This run uses the ASAP7 PDK with modified .lib files. The gates' delay, capacitance and power values were changed, so the results differ from those of the original ASAP7. The other PDK files (.lef, .gds, wire RC) are unchanged.

[src/rtl/sync_set_ctrl.sv]
// Arms an ECAT sync-time load, strobes SET one cycle after the arming SYNC, then tracks
// the SYNC period until lock. Optional drift monitor: define SYNC_DRIFT_MON_EN.
module sync_set_ctrl #(
  parameter int unsigned SYNC_PERIOD_CNT = 81920,
  parameter int unsigned TIMEOUT_CYCLES  = 163840,
  parameter int unsigned SETTLE_SYNCS    = 2,
  parameter int unsigned DRIFT_TOL       = 64
) (
  input  logic        CLK,
  input  logic        RST_N,
  input  logic        REQ_VALID,
  input  logic [63:0] REQ_TIME,
  output logic        REQ_READY,
  input  logic        CLEAR_ERR,
  input  logic        SYNC,
  input  logic [63:0] SYS_TIME,
  output logic [63:0] ECAT_SYNC_TIME,
  output logic        SET,
  output logic        LOCKED,
  output logic        TIMEOUT_ERR,
  output logic        DRIFT_ERR,
  output logic [31:0] PERIOD_ERR
);

  localparam int WD_W = $clog2(TIMEOUT_CYCLES + 1);
  localparam int SC_W = (SETTLE_SYNCS < 1) ? 1 : $clog2(SETTLE_SYNCS + 1);
  localparam logic [WD_W-1:0] WD_MAX  = WD_W'(TIMEOUT_CYCLES);
  localparam logic [WD_W-1:0] WD_LAST = WD_W'(TIMEOUT_CYCLES - 1);
  localparam logic [SC_W-1:0] SC_DONE = SC_W'(SETTLE_SYNCS);

  typedef enum logic [2:0] {
    S_IDLE   = 3'd0,
    S_ARM    = 3'd1,
    S_LOAD   = 3'd2,
    S_SETTLE = 3'd3,
    S_LOCK   = 3'd4,
    S_ERROR  = 3'd5
  } state_t;

  state_t            state_q, state_d;
  logic [63:0]       ecat_q, ecat_d;
  logic              set_q, set_d;
  logic              locked_q, locked_d;
  logic              tout_q, tout_d;
  logic [SC_W-1:0]   settle_q, settle_d, settle_nx;
  logic [WD_W-1:0]   wdog_q, wdog_d;
  logic              accept, wd_run, timeout, good_p0;

  assign REQ_READY = (state_q == S_IDLE) || (state_q == S_LOCK) || (state_q == S_ERROR);
  assign accept    = REQ_VALID && REQ_READY;
  assign wd_run    = (state_q == S_ARM) || (state_q == S_LOAD) ||
                     (state_q == S_SETTLE) || (state_q == S_LOCK);
  // A SYNC landing on the expiry cycle counts as on time.
  assign timeout   = wd_run && !SYNC && (wdog_q >= WD_LAST);
  assign settle_nx = settle_q + 1'b1;

`ifdef SYNC_DRIFT_MON_EN
  logic [63:0]        last_q, last_d;
  logic        [63:0] delta_p0;
  logic signed [64:0] err_p0;
  logic signed [31:0] perr_p1, perr_d;
  logic               drift_q, drift_d;

  function automatic logic signed [31:0] sat_err(input logic signed [64:0] e);
    if (e > 65'sd2147483647)
      return 32'sh7FFF_FFFF;
    else if (e < -65'sd2147483647)
      return -32'sd2147483647;
    return $signed(e[31:0]);
  endfunction

  function automatic logic in_tol(input logic signed [64:0] e);
    return (e <= $signed(65'(DRIFT_TOL))) && (e >= -$signed(65'(DRIFT_TOL)));
  endfunction

  // Stage p0: period measurement against the previous SYNC timestamp
  assign delta_p0 = SYS_TIME - last_q;
  assign err_p0   = $signed({1'b0, delta_p0}) - $signed(65'(SYNC_PERIOD_CNT));
  assign good_p0  = in_tol(err_p0);

  assign DRIFT_ERR  = drift_q;
  assign PERIOD_ERR = perr_p1;
`else
  logic [63:0] sys_time_unused;
  assign sys_time_unused = SYS_TIME;
  assign good_p0    = 1'b1;
  assign DRIFT_ERR  = 1'b0;
  assign PERIOD_ERR = '0;
`endif

  always_comb begin
    state_d  = state_q;
    ecat_d   = ecat_q;
    set_d    = 1'b0;
    locked_d = locked_q;
    tout_d   = tout_q & ~CLEAR_ERR;
    settle_d = settle_q;
    wdog_d   = wdog_q;
`ifdef SYNC_DRIFT_MON_EN
    drift_d  = drift_q & ~CLEAR_ERR;
    perr_d   = perr_p1;
    last_d   = last_q;
`endif
    if (!wd_run || SYNC)
      wdog_d = '0;
    else if (wdog_q != WD_MAX)
      wdog_d = wdog_q + 1'b1;

    if (accept) begin
      // The SYNC of the acceptance cycle is deliberately ignored.
      ecat_d   = REQ_TIME;
      locked_d = 1'b0;
      settle_d = '0;
      wdog_d   = '0;
      state_d  = S_ARM;
    end else if (timeout) begin
      tout_d   = 1'b1;
      locked_d = 1'b0;
      state_d  = S_ERROR;
    end else if (SYNC) begin
      case (state_q)
        S_ARM: begin
          set_d   = 1'b1;
          state_d = S_LOAD;
        end
        S_LOAD: begin
`ifdef SYNC_DRIFT_MON_EN
          last_d  = SYS_TIME;
`endif
          state_d = S_SETTLE;
        end
        S_SETTLE: begin
`ifdef SYNC_DRIFT_MON_EN
          perr_d = sat_err(err_p0);
          last_d = SYS_TIME;
`endif
          if (good_p0) begin
            settle_d = settle_nx;
            if (settle_nx >= SC_DONE) begin
              settle_d = SC_DONE;
              locked_d = 1'b1;
              state_d  = S_LOCK;
            end
          end else begin
            settle_d = '0;
          end
        end
`ifdef SYNC_DRIFT_MON_EN
        S_LOCK: begin
          perr_d = sat_err(err_p0);
          last_d = SYS_TIME;
          if (!good_p0) begin
            drift_d  = 1'b1;
            locked_d = 1'b0;
            settle_d = '0;
            state_d  = S_SETTLE;
          end
        end
`endif
        default: ;
      endcase
    end
  end

  // Stage p1: registered control state and reported period error
  always_ff @(posedge CLK) begin
    if (!RST_N) begin
      state_q  <= S_IDLE;
      ecat_q   <= '0;
      set_q    <= 1'b0;
      locked_q <= 1'b0;
      tout_q   <= 1'b0;
      settle_q <= '0;
      wdog_q   <= '0;
`ifdef SYNC_DRIFT_MON_EN
      drift_q  <= 1'b0;
      perr_p1  <= '0;
      last_q   <= '0;
`endif
    end else begin
      state_q  <= state_d;
      ecat_q   <= ecat_d;
      set_q    <= set_d;
      locked_q <= locked_d;
      tout_q   <= tout_d;
      settle_q <= settle_d;
      wdog_q   <= wdog_d;
`ifdef SYNC_DRIFT_MON_EN
      drift_q  <= drift_d;
      perr_p1  <= perr_d;
      last_q   <= last_d;
`endif
    end
  end

  assign ECAT_SYNC_TIME = ecat_q;
  assign SET            = set_q;
  assign LOCKED         = locked_q;
  assign TIMEOUT_ERR    = tout_q;

endmodule

[config.mk]
export PLATFORM = asap7
export DESIGN_NAME = sync_set_ctrl
export DESIGN_NICKNAME = d
export VERILOG_FILES = /design/src/rtl/sync_set_ctrl.sv
export SDC_FILE = /design/constraint.sdc
export NUM_CORES = 1
export LEC_CHECK = 0
export ABC_AREA = 1
export BUFFER_PORTS_ARGS = -buffer_cell BUFx2_ASAP7_75t_R
export CORE_MARGIN = 2
export CORE_UTILIZATION = 30
export CORNER = TC
export CTS_CLUSTER_DIAMETER = 25
export DETAILED_ROUTE_END_ITERATION = 8
export GPL_ROUTABILITY_DRIVEN = 0
export HOLD_SLACK_MARGIN = 6.0
export SYNTH_ARGS = -nofsm -noshare
export SYNTH_HDL_FRONTEND = slang
export SYNTH_SLANG_ARGS = --single-unit
export TC_NLDM_LIB_FILES = /design/modified/asap7sc7p5t_AO_RVT_TT_nldm_211120.lib /design/modified/asap7sc7p5t_INVBUF_RVT_TT_nldm_220122.lib /design/modified/asap7sc7p5t_OA_RVT_TT_nldm_211120.lib /design/modified/asap7sc7p5t_SIMPLE_RVT_TT_nldm_211120.lib /design/modified/asap7sc7p5t_SEQ_RVT_TT_nldm_220123.lib
[constraint.sdc]
# times in ps, capacitances in fF
create_clock -name CLK -period 920 [get_ports CLK]
set_input_delay 46 -clock CLK [delete_from_list [all_inputs] [get_ports CLK]]
set_output_delay 46 -clock CLK [all_outputs]
set_load 5 [all_outputs]
[asap7_excerpts/config.mk]
# Excerpt of asap7/config.mk
# A value set with ?= is a default, which the design's own settings replace.
export DONT_USE_CELLS          = *x1p*_ASAP7* *xp*_ASAP7*
export DONT_USE_CELLS          += SDF* ICG*
export MIN_ROUTING_LAYER       ?= M2
export MIN_CLK_ROUTING_LAYER   ?= M4
export MAX_ROUTING_LAYER       ?= M7
[asap7_excerpts/tech.lef]
# Excerpt of asap7/lef/asap7_tech_1x_201209.lef
LAYER M1
  TYPE ROUTING ;
  DIRECTION VERTICAL ;
  PITCH 0.036 ;
  WIDTH 0.018 ;
END M1
LAYER M2
  TYPE ROUTING ;
  DIRECTION HORIZONTAL ;
  WIDTH 0.018 ;
  PITCH 0.045 0.036 ;
END M2
LAYER M3
  TYPE ROUTING ;
  DIRECTION VERTICAL ;
  PITCH 0.036 ;
  WIDTH 0.018 ;
END M3
LAYER M4
  TYPE ROUTING ;
  DIRECTION HORIZONTAL ;
  PITCH 0.048 ;
  WIDTH 0.024 ;
END M4
LAYER M5
  TYPE ROUTING ;
  DIRECTION VERTICAL ;
  PITCH 0.048 ;
  WIDTH 0.024 ;
END M5
LAYER M6
  TYPE ROUTING ;
  DIRECTION HORIZONTAL ;
  PITCH 0.064 ;
  WIDTH 0.032 ;
END M6
LAYER M7
  TYPE ROUTING ;
  DIRECTION VERTICAL ;
  PITCH 0.064 ;
  WIDTH 0.032 ;
  TYPE ROUTING ;
  DIRECTION VERTICAL ;
END M7
# Excerpt of asap7/lef/asap7sc7p5t_28_R_1x_220121a.lef
SITE asap7sc7p5t
  CLASS CORE ;
  SIZE 0.054 BY 0.270 ;
END asap7sc7p5t
[asap7_excerpts/setRC.tcl]
# Excerpt of asap7/setRC.tcl
# kohm/um and fF/um, for estimates until the routed wires are extracted.
set_layer_rc -layer M2 -resistance 4.62311E-02 -capacitance 1.84542E-01
set_layer_rc -layer M3 -resistance 3.63251E-02 -capacitance 1.53955E-01
set_layer_rc -layer M4 -resistance 2.03083E-02 -capacitance 1.89434E-01
set_layer_rc -layer M5 -resistance 1.93005E-02 -capacitance 1.71593E-01
set_layer_rc -layer M6 -resistance 1.18619E-02 -capacitance 1.76146E-01
set_layer_rc -layer M7 -resistance 1.25311E-02 -capacitance 1.47030E-01
set_wire_rc -signal -resistance 3.23151E-02 -capacitance 1.73323E-01
set_wire_rc -clock -resistance 5.13971E-02 -capacitance 1.44549E-01
[asap7_excerpts/modified/cells.lib]
/* Modified .lib (not the original ASAP7 values) */
/* Excerpt of the modified library that the flow read. It holds, for a selection of cell families,
   the type with the most instances after synthesis (run 1). It also covers part of the worst setup
   path after synthesis (run 1). Delay tables are given for some arcs of that path, cut to the rows
   and columns near its slews and loads. The other tables are samples, cut to their first index
   points. All files have the units and conditions of the first. Other cells, attributes and tables
   are omitted. */
/* /design/modified/asap7sc7p5t_AO_RVT_TT_nldm_211120.lib (modified) */
library (asap7sc7p5t_AO_RVT_TT_nldm_211120) {
  delay_model : table_lookup;
  capacitive_load_unit (1,ff);
  leakage_power_unit : "1pW";
  time_unit : "1ps";
  voltage_unit : "1V";
  nom_voltage : 0.7;
  lu_table_template (delay_template_7x7_x1) {
    variable_1 : input_net_transition;
    variable_2 : total_output_net_capacitance;
  }
  cell (AOI21x1_ASAP7_75t_R) {
    area : 0.11664;
    leakage_power () {
      value : 140.924;
    }
    pin (Y) {
      direction : output;
      function : "(!A1 * !B) + (!A2 * !B)";
      timing () {
        related_pin : "A1";
        timing_sense : negative_unate;
        timing_type : combinational;
        cell_rise (delay_template_7x7_x1) {
          index_1 ("5, 10, 20");
          index_2 ("0.36, 0.72, 1.44");
          values ( \
            "12.8294, 15.2287, 19.8388", \
            "14.7877, 17.1642, 21.8019", \
            "17.7096, 20.5705, 25.7242" \
          );
        }
      }
    }
    pin (A1) {
      direction : input;
      capacitance : 1.21265;
    }
    pin (A2) {
      direction : input;
      capacitance : 1.04999;
    }
    pin (B) {
      direction : input;
      capacitance : 1.23646;
    }
  }
}
/* /design/modified/asap7sc7p5t_INVBUF_RVT_TT_nldm_220122.lib (modified) */
library (asap7sc7p5t_INVBUF_RVT_TT_nldm_211120) {
  lu_table_template (delay_template_7x7_x1) {
    variable_1 : input_net_transition;
    variable_2 : total_output_net_capacitance;
  }
  power_lut_template (power_template_7x7_x1) {
    variable_1 : input_transition_time;
    variable_2 : total_output_net_capacitance;
  }
  cell (BUFx2_ASAP7_75t_R) {
    area : 0.0729;
    leakage_power () {
      value : 115.962;
    }
    pin (Y) {
      direction : output;
      function : "A";
      timing () {
        related_pin : "A";
        timing_sense : positive_unate;
        timing_type : combinational;
        cell_rise (delay_template_7x7_x1) {
          index_1 ("5, 10, 20");
          index_2 ("1.44, 2.88, 5.76");
          values ( \
            "23.652, 28.2827, 36.6273", \
            "26.1347, 30.6682, 39.1656", \
            "30.6466, 35.2107, 43.5184" \
          );
        }
      }
    }
    pin (A) {
      direction : input;
      capacitance : 0.496879;
    }
  }
  cell (INVx1_ASAP7_75t_R) {
    area : 0.04374;
    leakage_power () {
      value : 31.7185;
    }
    pin (Y) {
      direction : output;
      function : "!A";
      timing () {
        related_pin : "A";
        timing_sense : negative_unate;
        timing_type : combinational;
        cell_fall (delay_template_7x7_x1) {
          index_1 ("40, 80, 160");
          index_2 ("1.44, 2.88, 5.76");
          values ( \
            "21.2089, 29.254, 41.7083", \
            "28.2243, 39.504, 56.0996", \
            "37.1743, 52.7949, 75.8367" \
          );
        }
      }
      internal_power () {
        related_pin : "A";
        rise_power (power_template_7x7_x1) {
          index_1 ("5, 10");
          index_2 ("0.72, 1.44");
          values ( \
            "0.148323, 0.152204", \
            "0.141809, 0.14547" \
          );
        }
      }
    }
    pin (A) {
      direction : input;
      capacitance : 0.762511;
    }
  }
}
/* /design/modified/asap7sc7p5t_OA_RVT_TT_nldm_211120.lib (modified) */
library (asap7sc7p5t_OA_RVT_TT_nldm_211120) {
  lu_table_template (delay_template_7x7_x1) {
    variable_1 : input_net_transition;
    variable_2 : total_output_net_capacitance;
  }
  power_lut_template (power_template_7x7_x1) {
    variable_1 : input_transition_time;
    variable_2 : total_output_net_capacitance;
  }
  cell (OA21x2_ASAP7_75t_R) {
    area : 0.10206;
    leakage_power () {
      value : 128.032;
    }
    pin (Y) {
      direction : output;
      function : "(A1 * B) + (A2 * B)";
      internal_power () {
        related_pin : "B";
        when : "(!A1 * A2)";
        rise_power (power_template_7x7_x1) {
          index_1 ("5, 10");
          index_2 ("1.44, 2.88, 5.76");
          values ( \
            "0.197377, 0.206915, 0.216592", \
            "0.193169, 0.20242, 0.212344" \
          );
        }
      }
    }
    pin (A1) {
      direction : input;
      capacitance : 0.510309;
    }
    pin (A2) {
      direction : input;
      capacitance : 0.5381;
    }
    pin (B) {
      direction : input;
      capacitance : 0.526842;
    }
  }
  cell (OAI21x1_ASAP7_75t_R) {
    area : 0.11664;
    pin (Y) {
      direction : output;
      function : "(!A1 * !A2) + (!B)";
      timing () {
        related_pin : "A2";
        timing_sense : negative_unate;
        timing_type : combinational;
        cell_rise (delay_template_7x7_x1) {
          index_1 ("40, 80");
          index_2 ("2.88, 5.76, 11.52");
          values ( \
            "28.1874, 39.7887, 62.4517", \
            "35.8784, 49.5955, 73.3213" \
          );
        }
      }
    }
    pin (A1) {
      direction : input;
      capacitance : 1.02341;
    }
    pin (A2) {
      direction : input;
      capacitance : 0.876297;
    }
    pin (B) {
      direction : input;
      capacitance : 1.15063;
    }
  }
}
/* /design/modified/asap7sc7p5t_SIMPLE_RVT_TT_nldm_211120.lib (modified) */
library (asap7sc7p5t_SIMPLE_RVT_TT_nldm_211120) {
  lu_table_template (delay_template_7x7_x1) {
    variable_1 : input_net_transition;
    variable_2 : total_output_net_capacitance;
  }
  cell (AND3x1_ASAP7_75t_R) {
    area : 0.08748;
    leakage_power () {
      value : 80.608;
    }
    pin (Y) {
      direction : output;
      function : "(A * B * C)";
      timing () {
        related_pin : "A";
        timing_sense : positive_unate;
        timing_type : combinational;
        cell_rise (delay_template_7x7_x1) {
          index_1 ("5, 10, 20");
          index_2 ("0.72, 1.44");
          values ( \
            "25.1887, 29.5384", \
            "26.6789, 31.083", \
            "29.9749, 34.2524" \
          );
        }
      }
    }
    pin (A) {
      direction : input;
      capacitance : 0.743091;
    }
    pin (B) {
      direction : input;
      capacitance : 0.696799;
    }
    pin (C) {
      direction : input;
      capacitance : 0.695885;
    }
  }
  cell (NAND2x1_ASAP7_75t_R) {
    area : 0.08748;
    leakage_power () {
      value : 68.4266;
    }
    pin (Y) {
      direction : output;
      function : "(!A) + (!B)";
      timing () {
        related_pin : "A";
        timing_sense : negative_unate;
        timing_type : combinational;
        cell_rise (delay_template_7x7_x1) {
          index_1 ("40, 80");
          index_2 ("1.44, 2.88, 5.76");
          values ( \
            "40.7657, 51.7538, 70.3918", \
            "56.1045, 70.7629, 93.9385" \
          );
        }
      }
    }
    pin (A) {
      direction : input;
      capacitance : 1.21793;
    }
    pin (B) {
      direction : input;
      capacitance : 1.21811;
    }
  }
  cell (NOR2x1_ASAP7_75t_R) {
    area : 0.08748;
    leakage_power () {
      value : 84.5247;
    }
    pin (Y) {
      direction : output;
      function : "(!A * !B)";
    }
    pin (A) {
      direction : input;
      capacitance : 0.911238;
    }
    pin (B) {
      direction : input;
      capacitance : 0.925634;
    }
  }
  cell (NOR3x1_ASAP7_75t_R) {
    area : 0.16038;
    pin (Y) {
      direction : output;
      function : "(!A * !B * !C)";
      timing () {
        related_pin : "A";
        timing_sense : negative_unate;
        timing_type : combinational;
        cell_rise (delay_template_7x7_x1) {
          index_1 ("20, 40");
          index_2 ("0.72, 1.44");
          values ( \
            "13.165, 16.7669", \
            "16.4496, 20.9244" \
          );
        }
      }
      timing () {
        related_pin : "B";
        timing_sense : negative_unate;
        timing_type : combinational;
        cell_fall (delay_template_7x7_x1) {
          index_1 ("40, 80");
          index_2 ("2.88, 5.76, 11.52");
          values ( \
            "30.4934, 40.4524, 59.4063", \
            "40.7319, 53.7019, 74.1124" \
          );
        }
      }
    }
    pin (A) {
      direction : input;
      capacitance : 1.19741;
    }
    pin (B) {
      direction : input;
      capacitance : 1.16317;
    }
    pin (C) {
      direction : input;
      capacitance : 1.12403;
    }
  }
  cell (NOR3x2_ASAP7_75t_R) {
    area : 0.2916;
    pin (Y) {
      direction : output;
      function : "(!A * !B * !C)";
      timing () {
        related_pin : "A";
        timing_sense : negative_unate;
        timing_type : combinational;
        cell_fall (delay_template_7x7_x1) {
          index_1 ("80, 160");
          index_2 ("2.88, 5.76");
          values ( \
            "28.8907, 37.6793", \
            "38.8812, 51.0056" \
          );
        }
      }
    }
    pin (A) {
      direction : input;
      capacitance : 2.42319;
    }
    pin (B) {
      direction : input;
      capacitance : 2.36977;
    }
    pin (C) {
      direction : input;
      capacitance : 2.18607;
    }
  }
  cell (TIELOx1_ASAP7_75t_R) {
    area : 0.04374;
    leakage_power () {
      value : 2.01982;
    }
    pin (L) {
      direction : output;
      function : "0";
    }
  }
  cell (XOR2x2_ASAP7_75t_R) {
    area : 0.16038;
    leakage_power () {
      value : 181.864;
    }
    pin (Y) {
      direction : output;
      function : "(A * !B) + (!A * B)";
      timing () {
        related_pin : "A";
        timing_sense : positive_unate;
        timing_type : combinational;
        when : "!B";
        cell_rise (delay_template_7x7_x1) {
          index_1 ("5, 10, 20");
          index_2 ("1.44, 2.88, 5.76");
          values ( \
            "22.6214, 26.4579, 33.033", \
            "23.806, 27.6399, 34.2149", \
            "26.0026, 29.8185, 36.3706" \
          );
        }
      }
    }
    pin (A) {
      direction : input;
      capacitance : 1.02213;
    }
    pin (B) {
      direction : input;
      capacitance : 1.07895;
    }
  }
}
/* /design/modified/asap7sc7p5t_SEQ_RVT_TT_nldm_220123.lib (modified) */
library (asap7sc7p5t_SEQ_RVT_TT_nldm_220123) {
  lu_table_template (delay_template_7x7) {
    variable_1 : input_net_transition;
    variable_2 : total_output_net_capacitance;
  }
  power_lut_template (passive_power_template_7x1) {
    variable_1 : input_transition_time;
  }
  cell (DFFHQNx1_ASAP7_75t_R) {
    area : 0.2916;
    leakage_power () {
      value : 142.437;
    }
    pin (QN) {
      direction : output;
      function : "IQN";
      timing () {
        related_pin : "CLK";
        timing_sense : non_unate;
        timing_type : rising_edge;
        cell_rise (delay_template_7x7) {
          index_1 ("5, 10");
          index_2 ("2.88, 5.76");
          values ( \
            "99.6905, 121.914", \
            "102.584, 124.805" \
          );
        }
      }
    }
    pin (CLK) {
      direction : input;
      capacitance : 0.517462;
      internal_power () {
        when : "(!D * !QN)";
        fall_power (passive_power_template_7x1) {
          index_1 ("5, 10, 20");
          values ( \
            "0.401686, 0.399284, 0.395154" \
          );
        }
      }
    }
    pin (D) {
      direction : input;
      capacitance : 0.609116;
    }
    ff (IQN,IQNN) {
      clocked_on : "CLK";
      next_state : "!D";
    }
  }
}
The following results are with the modified .lib, not the original.
* Word-level counts from Yosys, hierarchy flattened *
Cells that the tools add are included.

storage, ports and cells
  input port bits = 133
  memory bits (read-only) = 0
  latch bits = 0
  logic and storage cells = 62
  memories = 0
  output and inout port bits = 101
  register bits after elaboration = 90
  memory bits (writable) = 0

cells by class
  reductions and logical operators = 26
  multiplexer cells = 9
  equality and inequality tests = 9
  multipliers = 0
  magnitude comparators = 2
  shifts and indexed selects = 0
  $add $sub $neg = 2
  bitwise operators = 5
  divide/modulo/power cells = 0

operator list
  cell                                                        count
  adder 18 x 1 -> 18 bit (second input constant)              1
  greater-or-equal comparator 18 bit (second input constant)  1
  != test 18 bit (second input constant)                      1
  AND reduction 3 bit                                         5
  two-way mux 3 bit                                           3
  one-hot mux 3 bit (3 select lines)                          1
  == test 3 x 2 -> 1 bit (second input constant)              2
  == test 3 bit (second input constant)                       2
  logical OR 1 bit                                            6
  nonzero test 3 bit                                          2
  OR reduction 3 bit                                          2
  nonzero test 5 bit                                          1
  two-way mux 1 bit                                           4
  != test 4 x 3 -> 1 bit (second input constant)              1
  NOT 1 bit                                                   4
  nonzero test 4 bit                                          1
  OR reduction 4 bit                                          1
  == test 3 x 1 -> 1 bit (second input constant)              1
  logical AND 1 bit                                           3
  zero test 3 bit                                             1
  != test 3 x 2 -> 1 bit (second input constant)              1
  adder 2 x 1 -> 2 bit (second input constant)                1
  greater-or-equal comparator 2 bit (second input constant)   1
  zero test 1 bit                                             2
  other kinds (5)                                             5

* Logic depth before layout (Yosys ltp) *
Gate-level depths: netlist (run 1).

  word-level depth = 8
  mapped depth = 9
  gate-level depth less buffers = 8

* Worst setup path after synthesis (run 1) *
Ideal clock, no wire load.

  path type = register to register
  start point = register wdog_q[0]
  end point = register locked_q, in the netlist LOCKED
  setup time = 36.0 ps
  setup slack = 553.2 ps
  clock period less this slack = 366.8 ps
  data required time = 884.0 ps
  buffers on the path = 0
  cell stages (with the launch flop) = 7
  arrival time = 330.8 ps
  path through = DFFHQNx1 NOR3x2 NAND2x1 NOR3x1 OAI21x1 INVx1 NOR3x1

on the way
  word-level cells in the longest chain between the ends = 3

RTL lines
  item                                RTL line  source
  start, declared                     46        logic [WD_W-1:0] wdog_q, wdog_d;
  start signal, assigned              187       wdog_q <= wdog_d;
  greater-or-equal comparator 18 bit  54        assign timeout = wd_run && !SYNC && (wdog_q >= WD_LAST);
  logical AND 1 bit                   54
  OR reduction 3 bit (no line)        -
  end signal, assigned                184       locked_q <= locked_d;
  end, declared                       43        logic locked_q, locked_d;

Every way passes these cells.
A chain may end at the register's enable or synchronous reset.

* Worst setup path in the final report (run 1) *
  start point = register state_q[2]
  end point = register wdog_q[0]

on the way
  word-level cells in the longest chain between the ends = 7
  elaborated cells between the ends (all ways) = 15
  those cells by class = eq/ne (5); reduce/logical (10)

RTL lines
  item                                                              RTL line  source
  start, declared                                                   40        state_t state_q, state_d;
  start signal, assigned                                            181       state_q <= state_d;
  == test 3 x 1 -> 1 bit or == test 3 x 2 -> 1 bit (tied branches)  51        assign wd_run = (state_q == S_ARM) || (state_q == S_LOAD) ||
  logical OR 1 bit (2 in series)                                    51
  logical OR 1 bit                                                  52        (state_q == S_SETTLE) || (state_q == S_LOCK);
  zero test 1 bit                                                   104       if (!wd_run || SYNC)
  logical OR 1 bit                                                  104
  OR reduction 3 bit (no line) *                                    -

Every way passes the cells marked *; elsewhere a longest branch is shown, timed or not.

* Cells and area after synthesis (run 1), for the excerpt's cell types *
cells by type
  cell type                      count  area (µm²)
  OA21x2                         131    13.370
  INVx1                          100    4.374
  DFFHQNx1                       90     26.244
  BUFx2                          54     3.937
  NOR2x1                         32     2.799
  AND3x1                         15     1.312
  NOR3x1                         12     1.925
  NAND2x1                        8      0.700
  XOR2x2                         6      0.962
  AOI21x1                        6      0.700
  OAI21x1                        6      0.700
  NOR3x2                         1      0.292
  TIELOx1                        1      0.044
  types not in the excerpt (11)  22     2.377
  total                          484    59.734

* Slew, load and delay along the worst setup path after synthesis (run 1) *
Ideal clock, no wire load.

launch
  path type = register to register
  clock arrival at the launching flip-flop = 0.0 ps

arcs
  cell type  timing arc  edges         input slew (ps)  fanout  load (fF)  arc delay (ps)
  DFFHQNx1   CLK -> QN   rise -> rise  0.0              4       4.67       110.6
  NOR3x2     A -> Y      rise -> fall  86.6             7       5.64       38.4
  NAND2x1    A -> Y      fall -> rise  44.5             4       3.94       60.9
  NOR3x1     B -> Y      rise -> fall  75.6             4       4.07       44.8
  OAI21x1    A2 -> Y     fall -> rise  48.7             4       3.83       33.8
  INVx1      A -> Y      rise -> fall  45.7             2       2.39       27.8
  NOR3x1     A -> Y      fall -> rise  31.2             1       0.61       14.4

at the end point
  arrival time = 330.8 ps
  data required time = 884.0 ps
  setup slack = 553.2 ps

The following results are with the modified .lib, not the original.
==> impl_metrics.csv, run 1 <==
group,metric,value,unit
run_status,status,"completed",
final_layout,most-common-layout-cells,"BUFx2 (329), OA21x2 (131), INVx1 (100)",
sta,fin_skew,6.96,ps
pwr,p_leak,57.2,nW
pwr,peakVddDrop,966,µV
routing,drtIter0Drc,59,
setup_path,worstPathArrival,878,ps
routing,ant_nets,0,
worst_hold_path,hp-class,"input port to flop",
floorplanning,ios,234,
sta,hold_viol,0,
pwr,combPwrFrac,37.8,%
final_layout,layout_commonest_cell,"BUFx2",
floorplanning,die_w,18.1,µm
cts,clk_pin_slew,41,ps
sta,min_period_over_period,85.1,%
cts,cts_tree,"done",
setup_path,path_class,"flop to flop",
setup_path,cp.required,1015,ps
pwr,switching_share,37.2,%
routing,drc,0,
cts,cts_max_path_buffers,2,
pwr,switchingPower,0.0000993,W
floorplanning,core_area,193,µm²
placement,place_inst,699,
cts,numCtsBuffers,9,
global_route,use_m4,2.20,%
final_layout,nNetsFinal,934,
final_layout,n_antenna_cell,0,
synth,yosysWarningCount,1,
synth,yosys.area_share.simple,14.2,%
global_route,busiest_layer,"M2",
floorplanning,start_util,30.9,%
floorplanning,die_area,328,µm²
synth,synth_top_area_share,43.9,%
routing,firstDrtPassIters,4,
pwr,pwr-share-seq,34.7,%
placement,place_area,70.0,µm²
synth,synthXorXnorAreaFrac,1.61,%
final_layout,fin_area,85.8,µm²
synth,synth_comb_area_leader,"compound AO/OA/AOI/OAI gates",
cts,worstSkewPairLatency,95,ps
job,maxCapViolCount,0,
global_route,use_m3,10.8,%
placement,numPortBuffers,136,
floorplanning,die_h,18.1,µm
sta,fin_crit,783,ps
sta,worst_pin_slew,286,ps
setup_path,slowest_stage,"INVx3",
synth,synth_compound_area_share,25.5,%
setup_path,path_buf_inv,3,
synth,synth_cell_types,24,
routing,via_per_inst,5.66,
cts,cts_sinks,90,
cts,cts.root.buffer_cell,"BUFx4",
routing,wire_per_inst,1.83,µm
sta,setup_slack,137,ps
setup_path,endpoint_kind,"flop",
setup_path,r2r_cells,8,
synth,synthAdderAreaFrac,0,%
global_route,grt_pass1_wl,2420,µm
placement,dpl_worst_slack,218,ps
sta,setup-tns-final,0,ps
worst_hold_path,hold_depth,6,
setup_path,worstPathCellList,"INVx3 > OAI21x1 > NOR2x2 > INVx3 > NAND2x2 > NOR2x2 > INVx6 > NOR3x1",
pwr,pwr-share-clk,27.5,%
synth,synth_seq_cells,90,
setup_path,crit_fanout,66,
synth,synth_area_per_cell,0.123,µm²
setup_path,start_kind,"flop",
synth,netlist_area,59.7,µm²
synth,synth.area.top_cells,"DFFHQNx1 (44%), OA21x2 (22%), INVx1 (7.3%)",
sta,max_slew_margin,10.6,%
synth,synth_area_leader_cell,"DFFHQNx1",
floorplanning,fp-row-count,51,
final_layout,syn_to_final_growth,43.6,%
final_layout,finalNonFillerCells,908,
setup_path,critPathMaxStageDelay,148,ps
sta,finalMaxSlewViolations,0,
synth,synthCells,484,
sta,max_freq,1280,MHz
routing,drt_wl_total,1660,µm
global_route,grt_overflow,0,
pwr,p_per_area,3110,nW/µm²
setup_path,crit_family,"simple AND/OR/NAND/NOR gates",
global_route,grt_max_degree,67,
final_layout,drive_above_1_share,61.5,%
cts,h-tree-depth,3,
synth,ys_seq_area_share,43.9,%
sta,setup_viol,0,
routing,dr_total_vias,5141,
sta,grt_setup_unrepaired,"no",
setup_path,cp.depth,8,
global_route,grt_pass1_vias,4840,
pwr,power,0.000267,W
global_route,globalRoutem2Util,12.5,%
placement,dp_hpwl,1120,µm
pwr,internal_power,0.000168,W
global_route,grt_usage,5.72,%
cell type report:
type                       instances  area, µm²
multi-input combinational        234       24.7
sequential                        90       26.2
tap                              102       2.97
timing repair buffer             330       24.1
clock inverter                     7      0.802
clock buffer                       9      0.919
inverter                         103       4.64
fill                             945        108
tie                               33       1.44
stage by stage:
step,utilization [%],hold slack [ps]
after CTS,42.6,-44.1
after detailed placement,36.2,73.7
after global routing,44.4,6.42
after global placement,36.2,73.6
after floorplan,-,50.9
final,44.4,10.8
layer usage:
| layer | vias up | wire, µm | part of all wire, % |
|---|---|---|---|
| M7 | - | 0 | 0 |
| M6 | 0 | 0 | 0 |
| M5 | 0 | 96 | 5.8 |
| M4 | 96 | 160 | 9.6 |
| M3 | 334 | 764 | 46 |
| M2 | 2630 | 641 | 39 |
| M1 | 2081 | - | - |
kinds of logic (layout without fill, tap and decap cells):
| family | Yosys count | after routing |
|---|---|---|
| AOI/OAI and AO/OA | 147 | 147 |
| other | 1 | 33 |
| buffers and inverters | 159 | 449 |
| and+or+nand+nor | 81 | 81 |
| xor gates and xnor gates | 6 | 6 |
| DFF | 90 | 90 |
synth_stat cells:
master and count:
NOR2x2 2, AO21x1 2, INVx3 2, BUFx3 1, AND2x2 5, NAND2x2 2, OAI21x1 6, OA21x2 131
AND3x1 15, XOR2x2 6, TIELOx1 1, AOI21x1 6, AND4x1 3, NOR2x1 32, OAI22x1 2, BUFx4f 1
NOR3x1 12, DFFHQNx1 90, AND5x1 1, INVx1 100, BUFx2 54, NAND2x1 8, INVx6 1, NOR3x2 1
power by group through the flow:
stage | registers [W] | clock network (W) | logic [W]
finish | 0.0000927 | 0.0000734 | 0.000101
floorplan | 0.0000957 | 0 | 0.0000632
detailed placement | 0.0000963 | 0 | 0.0000796
global route | 0.0000930 | 0.0000783 | 0.000105
global placement | 0.0000963 | 0 | 0.0000790
CTS | 0.0000926 | 0.0000751 | 0.0000956
worst register-to-register path: stages (launching register included):
cell and delay, ps:
DFFHQNx1 122, INVx3 38, OAI21x1 26, NOR2x2 88, INVx3 194, NAND2x2 176
NOR2x2 74, INVx6 38, NOR3x1 29
repair_timing:
item | 4_1_cts | 5_1_grt
gates resized for setup | 0 | 0
setup endpoints to repair | 0 | 0
setup buffers | 0 | 0
hold buffers | 146 | 47
hold endpoints to repair | 67 | 19
registers in the layout (all words and copies together), names as in the netlist:
name and count:
settle_q 2, wdog_q 18, state_q 3, SET 1
ECAT_SYNC_TIME 64, LOCKED 1, TIMEOUT_ERR 1
final timing paths:
| kind | startpoint | endpoint | slack, ps |
|---|---|---|---|
| setup / recovery | state_q[2] | wdog_q[0] | 137 |
| hold / removal | CLEAR_ERR | TIMEOUT_ERR | 11 |
| setup reg to reg | state_q[2] | wdog_q[0] | 137 |
| hold reg to reg | ECAT_SYNC_TIME[35] | ECAT_SYNC_TIME[35] | 96 |
Note: power is estimated with default switching activity, not from simulation.
==> run 2, diff against run 1 <==
Settings changed: BUFFER_PORTS_ARGS -buffer_cell BUFx2_ASAP7_75t_R to not set, DONT_BUFFER_PORTS set to 1.
The following results are with the modified .lib, not the original.
==> run 2 against run 1 <==
  * Core utilization decreased by 2.8 points
  * Routed wire length rose by 3.1%
  * Fmax increased by 56%
  * Count of clock-buffer cells in the layout up 3
  * Worst hold slack improved by 0.23 ps
  * Cell count is 8.3% lower
  * Final area decreased by 6.4%
  * Worst setup slack improved by 280 ps
  * First-iteration DRC count is 25% higher
  * Clock power grew 3%
  * Critical path type unchanged
==> impl_metrics.csv, run 2 (synthesis results as in run 1) <==
group,metric,value,unit
run_status,status,"completed",
setup_path,endpoint_kind,"flop",
sta,setup_viol,0,
sta,min_period_over_period,54.7,%
cts,h-tree-depth,3,
routing,drc,0,
placement,dpl_worst_slack,477,ps
global_route,grt_overflow,0,
worst_hold_path,hp-class,"input port to flop",
routing,via_per_inst,5.90,
final_layout,drive_above_1_share,57.6,%
cts,postCtsSetupBuffers,0,
setup_path,r2r_cells,8,
cts,cts.root.buffer_cell,"BUFx4",
routing,drt_wl_total,1710,µm
sta,fin_skew,6.82,ps
final_layout,syn_to_final_growth,34.4,%
sta,max_slew_margin,27.4,%
setup_path,reg2reg_from,"state_q[0]",
pwr,p_leak,52.1,nW
floorplanning,die_area,328,µm²
setup_path,crit_start,"state_q[0]",
floorplanning,core_area,193,µm²
setup_path,worstPathArrival,582,ps
setup_path,start_kind,"flop",
setup_path,path_class,"flop to flop",
cts,cts_sinks,90,
setup_path,timing.rr.end,"ECAT_SYNC_TIME[35]",
sta,max_freq,1990,MHz
global_route,grt_pass1_wl,2200,µm
floorplanning,die_h,18.1,µm
sta,fin_crit,503,ps
global_route,grt_max_degree,68,
final_layout,n_antenna_cell,0,
setup_path,ff2ff_setup_slack,417,ps
placement,numPortBuffers,0,
cts,cts_tree,"done",
sta,worst_pin_slew,232,ps
final_layout,nNetsFinal,859,
routing,drtIter0Drc,74,
pwr,p_per_area,3230,nW/µm²
cts,cts-hold-fix-buffers,118,
global_route,grt_pass1_vias,4096,
final_layout,most-common-layout-cells,"BUFx2 (252), OA21x2 (131), INVx1 (100)",
final_layout,layout_commonest_cell,"BUFx2",
placement,dp_hpwl,1050,µm
job,maxCapViolCount,0,
routing,firstDrtPassIters,4,
routing,ant_nets,0,
sta,hold_viol,0,
cts,cts_resized,0,
setup_path,endpoint,"ECAT_SYNC_TIME[35]",
floorplanning,fp-row-count,51,
final_layout,fin_util,41.5,%
pwr,peakVddDrop,906,µV
floorplanning,ios,234,
cts,numCtsBuffers,9,
floorplanning,die_w,18.1,µm
sta,setup-tns-final,0,ps
routing,wire_per_inst,2.06,µm
setup_path,cp.required,999,ps
setup_path,crit_fanout,56,
sta,grt_setup_unrepaired,"no",
cts,worstSkewPairLatency,95,ps
global_route,grt_usage,5.29,%
sta,finalMaxSlewViolations,0,
final_layout,largest_reg_flops,64,
cts,cts_max_path_buffers,2,
cts,clk_pin_slew,41,ps
sta,setup_slack,417,ps
routing,dr_total_vias,4912,
floorplanning,start_util,30.9,%
run 2: worst min path at each step:
stage                 startpoint                 end  depth (start not counted)
floorplan            REQ_TIME[0]   ECAT_SYNC_TIME[0]                          1
global placement    REQ_TIME[27]  ECAT_SYNC_TIME[27]                          1
detailed placement  REQ_TIME[38]  ECAT_SYNC_TIME[38]                          1
CTS                 REQ_TIME[61]  ECAT_SYNC_TIME[61]                          1
global route        REQ_TIME[33]  ECAT_SYNC_TIME[33]                          4
finish               REQ_TIME[2]   ECAT_SYNC_TIME[2]                          4
run 2: routing by layer:
metal / wire length, µm / vias to the layer above / track usage (%)
M1: - / 1931 / -
M2: 595 / 2536 / 10.9
M3: 798 / 342 / 9.58
M4: 206 / 103 / 2.90
M5: 114 / 0 / 2.82
M6: 0 / 0 / 0
M7: 0 / - / 0
run 2: worst max-delay path: stages (launching register included):
cell	delay, ps
DFFHQNx1	139
OAI21x1	49
NOR2x2	24
INVx3	30
BUFx3	90
OA21x2	51
BUFx2	26
OA21x2	21
BUFx2	27
run 2: layout make-up:
type	instances	area, µm²
fillers	863	113
flip-flops and latches	90	26.2
multi-input cells	234	24.7
repair buffers	255	18.7
inverters	103	4.64
well taps	102	2.97
tie cells	33	1.44
clock buffers	12	1.27
clock inverters	4	0.306
run 2: power breakdown:
group          leakage (nW)  switching (W)  internal (W)
logic                  38.1      0.0000476     0.0000431
clock network          1.50      0.0000429     0.0000323
registers              12.5     0.00000374     0.0000892
total                  52.1      0.0000943      0.000165
run 2: metrics by stage:
stage	instances	area [µm²]	hold WS [ps]	power (W)
after global routing	833	80.3	6.02	0.000268
after global placement	564	60.1	51.0	0.000158
after CTS	698	70.3	-64.2	0.000246
after floorplan	516	61.1	50.9	0.000159
after detailed placement	564	60.1	51.1	0.000158
final	833	80.3	11.0	0.000259
==> run 3, diff against run 2 <==
Settings changed: ABC_AREA 1 to 0.
Clock period 920 ps to 420 ps, I/O delays scaled along.
The following results are with the modified .lib, not the original.
==> run 3 against run 2 <==
  * The run now ends with negative hold slack, negative setup slack unresolved
  * Sequential share of layout area increased by 1.3 points
  * Total power is 100% higher
  * Combinational power is 65% higher
  * Synthesized area up 5.3%
  * Core utilization decreased by 4.0 points
  * Critical path depth is 3 lower
  * Cell count decreased by 5.6%
  * Clock skew down 0.47 ps
  * Via count fell by 4.1%
  * Fmax increased by 16%
  * Die area grew 4.1%
  * Final area fell by 3.7%
  * Largest power group unchanged
==> impl_metrics.csv, run 3 <==
group,metric,value,unit
run_status,status,"complete, but fails checks",
run_status,violations,"negative hold slack, negative setup slack",
pwr,peakVddDrop,1560,µV
sta,setup_slack,-12.3,ps
final_layout,fin_util,37.5,%
sta,worst_pin_slew,101,ps
placement,place_area,60.1,µm²
setup_path,path_buf_inv,1,
sta,setup-tns-final,-12.5,ps
synth,synth_seq_cells,90,
sta,fin_skew,6.35,ps
final_layout,syn_to_final_growth,23.0,%
floorplanning,core_area,206,µm²
setup_path,path_class,"flop to flop",
setup_path,worstPathArrival,508,ps
global_route,grt_pass1_wl,2110,µm
final_layout,layout_commonest_cell,"BUFx2",
final_layout,nNetsFinal,809,
setup_path,worstPathCellList,"OR5x1 > BUFx3 > OR4x1 > XOR2x2 > AND2x2",
sta,max_freq,2310,MHz
placement,numPortBuffers,0,
routing,dr_total_vias,4713,
synth,synthArstFlopShare,0,%
final_layout,largest_reg_flops,64,
final_layout,most-common-layout-cells,"BUFx2 (211), DFFHQNx1 (89), NAND2x1 (77)",
floorplanning,die_area,341,µm²
synth,synth-main-ff-cell,"DFFHQNx1",
global_route,grt_overflow,0,
placement,dp_hpwl,1030,µm
synth,synth.most_common_cell,"BUFx2",
cts,clk_pin_slew,37,ps
setup_path,start_kind,"flop",
cts,numCtsBuffers,9,
final_layout,n_antenna_cell,0,
routing,drt_wl_total,1550,µm
synth,synth_area_per_cell,0.120,µm²
routing,wl_m3,719,µm
pwr,p_per_area,6680,nW/µm²
routing,route.m4.wl,146,µm
synth,synth.area.top_cells,"DFFHQNx1 (42%), BUFx2 (14%), OA211x2 (13%)",
synth,netlist_area,62.9,µm²
routing,via_per_inst,6.00,
cts,worstSkewPairLatency,93,ps
worst_hold_path,hp-class,"input port to flop",
floorplanning,fp-row-count,53,
synth,synth_area_leader_cell,"DFFHQNx1",
cts,cts_sinks,90,
global_route,grt_pass1_vias,4044,
cts,h-tree-depth,3,
floorplanning,ios,234,
sta,fin_crit,432,ps
routing,wl_m2,552,µm
cts,cts.root.buffer_cell,"BUFx4",
cts,cts_tree,"done",
setup_path,critPathMaxStageDelay,117,ps
setup_path,crit_fanout,5,
synth,synth_top_area_share,41.7,%
floorplanning,start_util,30.5,%
final_layout,fin_area,77.3,µm²
sta,grt_setup_unrepaired,"yes",
global_route,grt_usage,4.77,%
setup_path,slowest_stage,"OR5x1",
routing,wire_per_inst,1.98,µm
routing,drtIter0Drc,88,
floorplanning,die_h,18.5,µm
synth,synth_cell_types,33,
routing,drc,0,
setup_path,crit_family,"simple AND/OR/NAND/NOR gates",
pwr,p_leak,49.5,nW
floorplanning,die_w,18.5,µm
sta,whs,-65.7,ps
sta,min_period_over_period,103,%
synth,yosysWarningCount,1,
synth,synthCells,524,
sta,finalMaxSlewViolations,0,
setup_path,cp.required,496,ps
final_layout,drive_above_1_share,51.9,%
job,maxCapViolCount,0,
synth,ys_seq_area_share,41.7,%
cts,cts_max_path_buffers,2,
global_route,grt_max_degree,71,
sta,hold_viol,75,
sta,setup_viol,3,
synth,synth_commonest_cells,"BUFx2 (125), DFFHQNx1 (90), NAND2x1 (78)",
routing,firstDrtPassIters,3,
routing,ant_nets,0,
sta,max_slew_margin,68.3,%
setup_path,endpoint_kind,"flop",
## run 3: layout make-up
| type | count | area (µm²) |
|---|---|---|
| multi-input cells | 225 | 23.4 |
| clock buffers | 12 | 1.27 |
| repair buffers | 241 | 18.3 |
| flip-flops and latches | 90 | 26.3 |
| clock inverters | 3 | 0.190 |
| inverters | 76 | 3.32 |
| fillers | 893 | 129 |
| well taps | 106 | 3.09 |
| tie cells | 33 | 1.44 |
## run 3: where the power goes
| group | switching (W) | internal, W | leakage [nW] | total (W) |
|---|---|---|---|---|
| clock network | 0.0000886 | 0.0000687 | 1.40 | 0.000157 |
| registers | 0.0000158 | 0.000193 | 12.6 | 0.000209 |
| logic | 0.0000848 | 0.0000656 | 35.5 | 0.000150 |
## run 3: kinds of logic after synthesis
family / count (synthesis) / share of synthesized area, %
other: 1 / 0.0696
DFF: 90 / 41.7
and+or+nand+nor: 132 / 19.4
buffers and inverters: 208 / 21.0
AOI/OAI and AO/OA: 88 / 16.5
xor gates and xnor gates: 5 / 1.28
## run 3: path summary, 6_finish.rpt
kind                    start            endpoint  slack, ps  cells after the start
hold / removal          RST_N  ECAT_SYNC_TIME[37]        -66                      1
setup / recovery    wdog_q[3]          wdog_q[11]        -12                      5
setup reg to reg    wdog_q[3]          wdog_q[11]        -12                      5
hold reg to reg   settle_q[1]         settle_q[1]        115                      2
## run 3: routing by layer
| layer | share of wire [%] | track usage (%) | up-vias |
|---|---|---|---|
| M5 | 8.7 | 2.92 | 0 |
| M4 | 9.4 | 2.51 | 121 |
| M7 | 0 | 0 | - |
| M1 | - | - | 1867 |
| M6 | 0 | 0 | 0 |
| M2 | 36 | 9.19 | 2424 |
| M3 | 46 | 8.95 | 301 |
## run 3: per-stage QoR
step	power [W]	hold slack (ps)	std cells	setup WS, ps
6_report	0.000517	-65.7	786	-12.3
5_1_grt	0.000534	-75.8	786	-23.5
2_1_floorplan	0.000349	38.4	556	-36.1
4_1_cts	0.000499	-74.4	669	-13.1
3_3_place_gp	0.000327	34.7	558	-13.8
3_5_place_dp	0.000328	31.3	558	-12.4
## run 3: timing repair
action / 4_1_cts / 5_1_grt
endpoints found under the setup margin: 5 / 39
hold buffers: 95 / 116
pin swaps: 3 / 3
setup buffers: 1 / 1
gates resized for setup: 2 / 3
endpoints found under the hold margin: 90 / 84
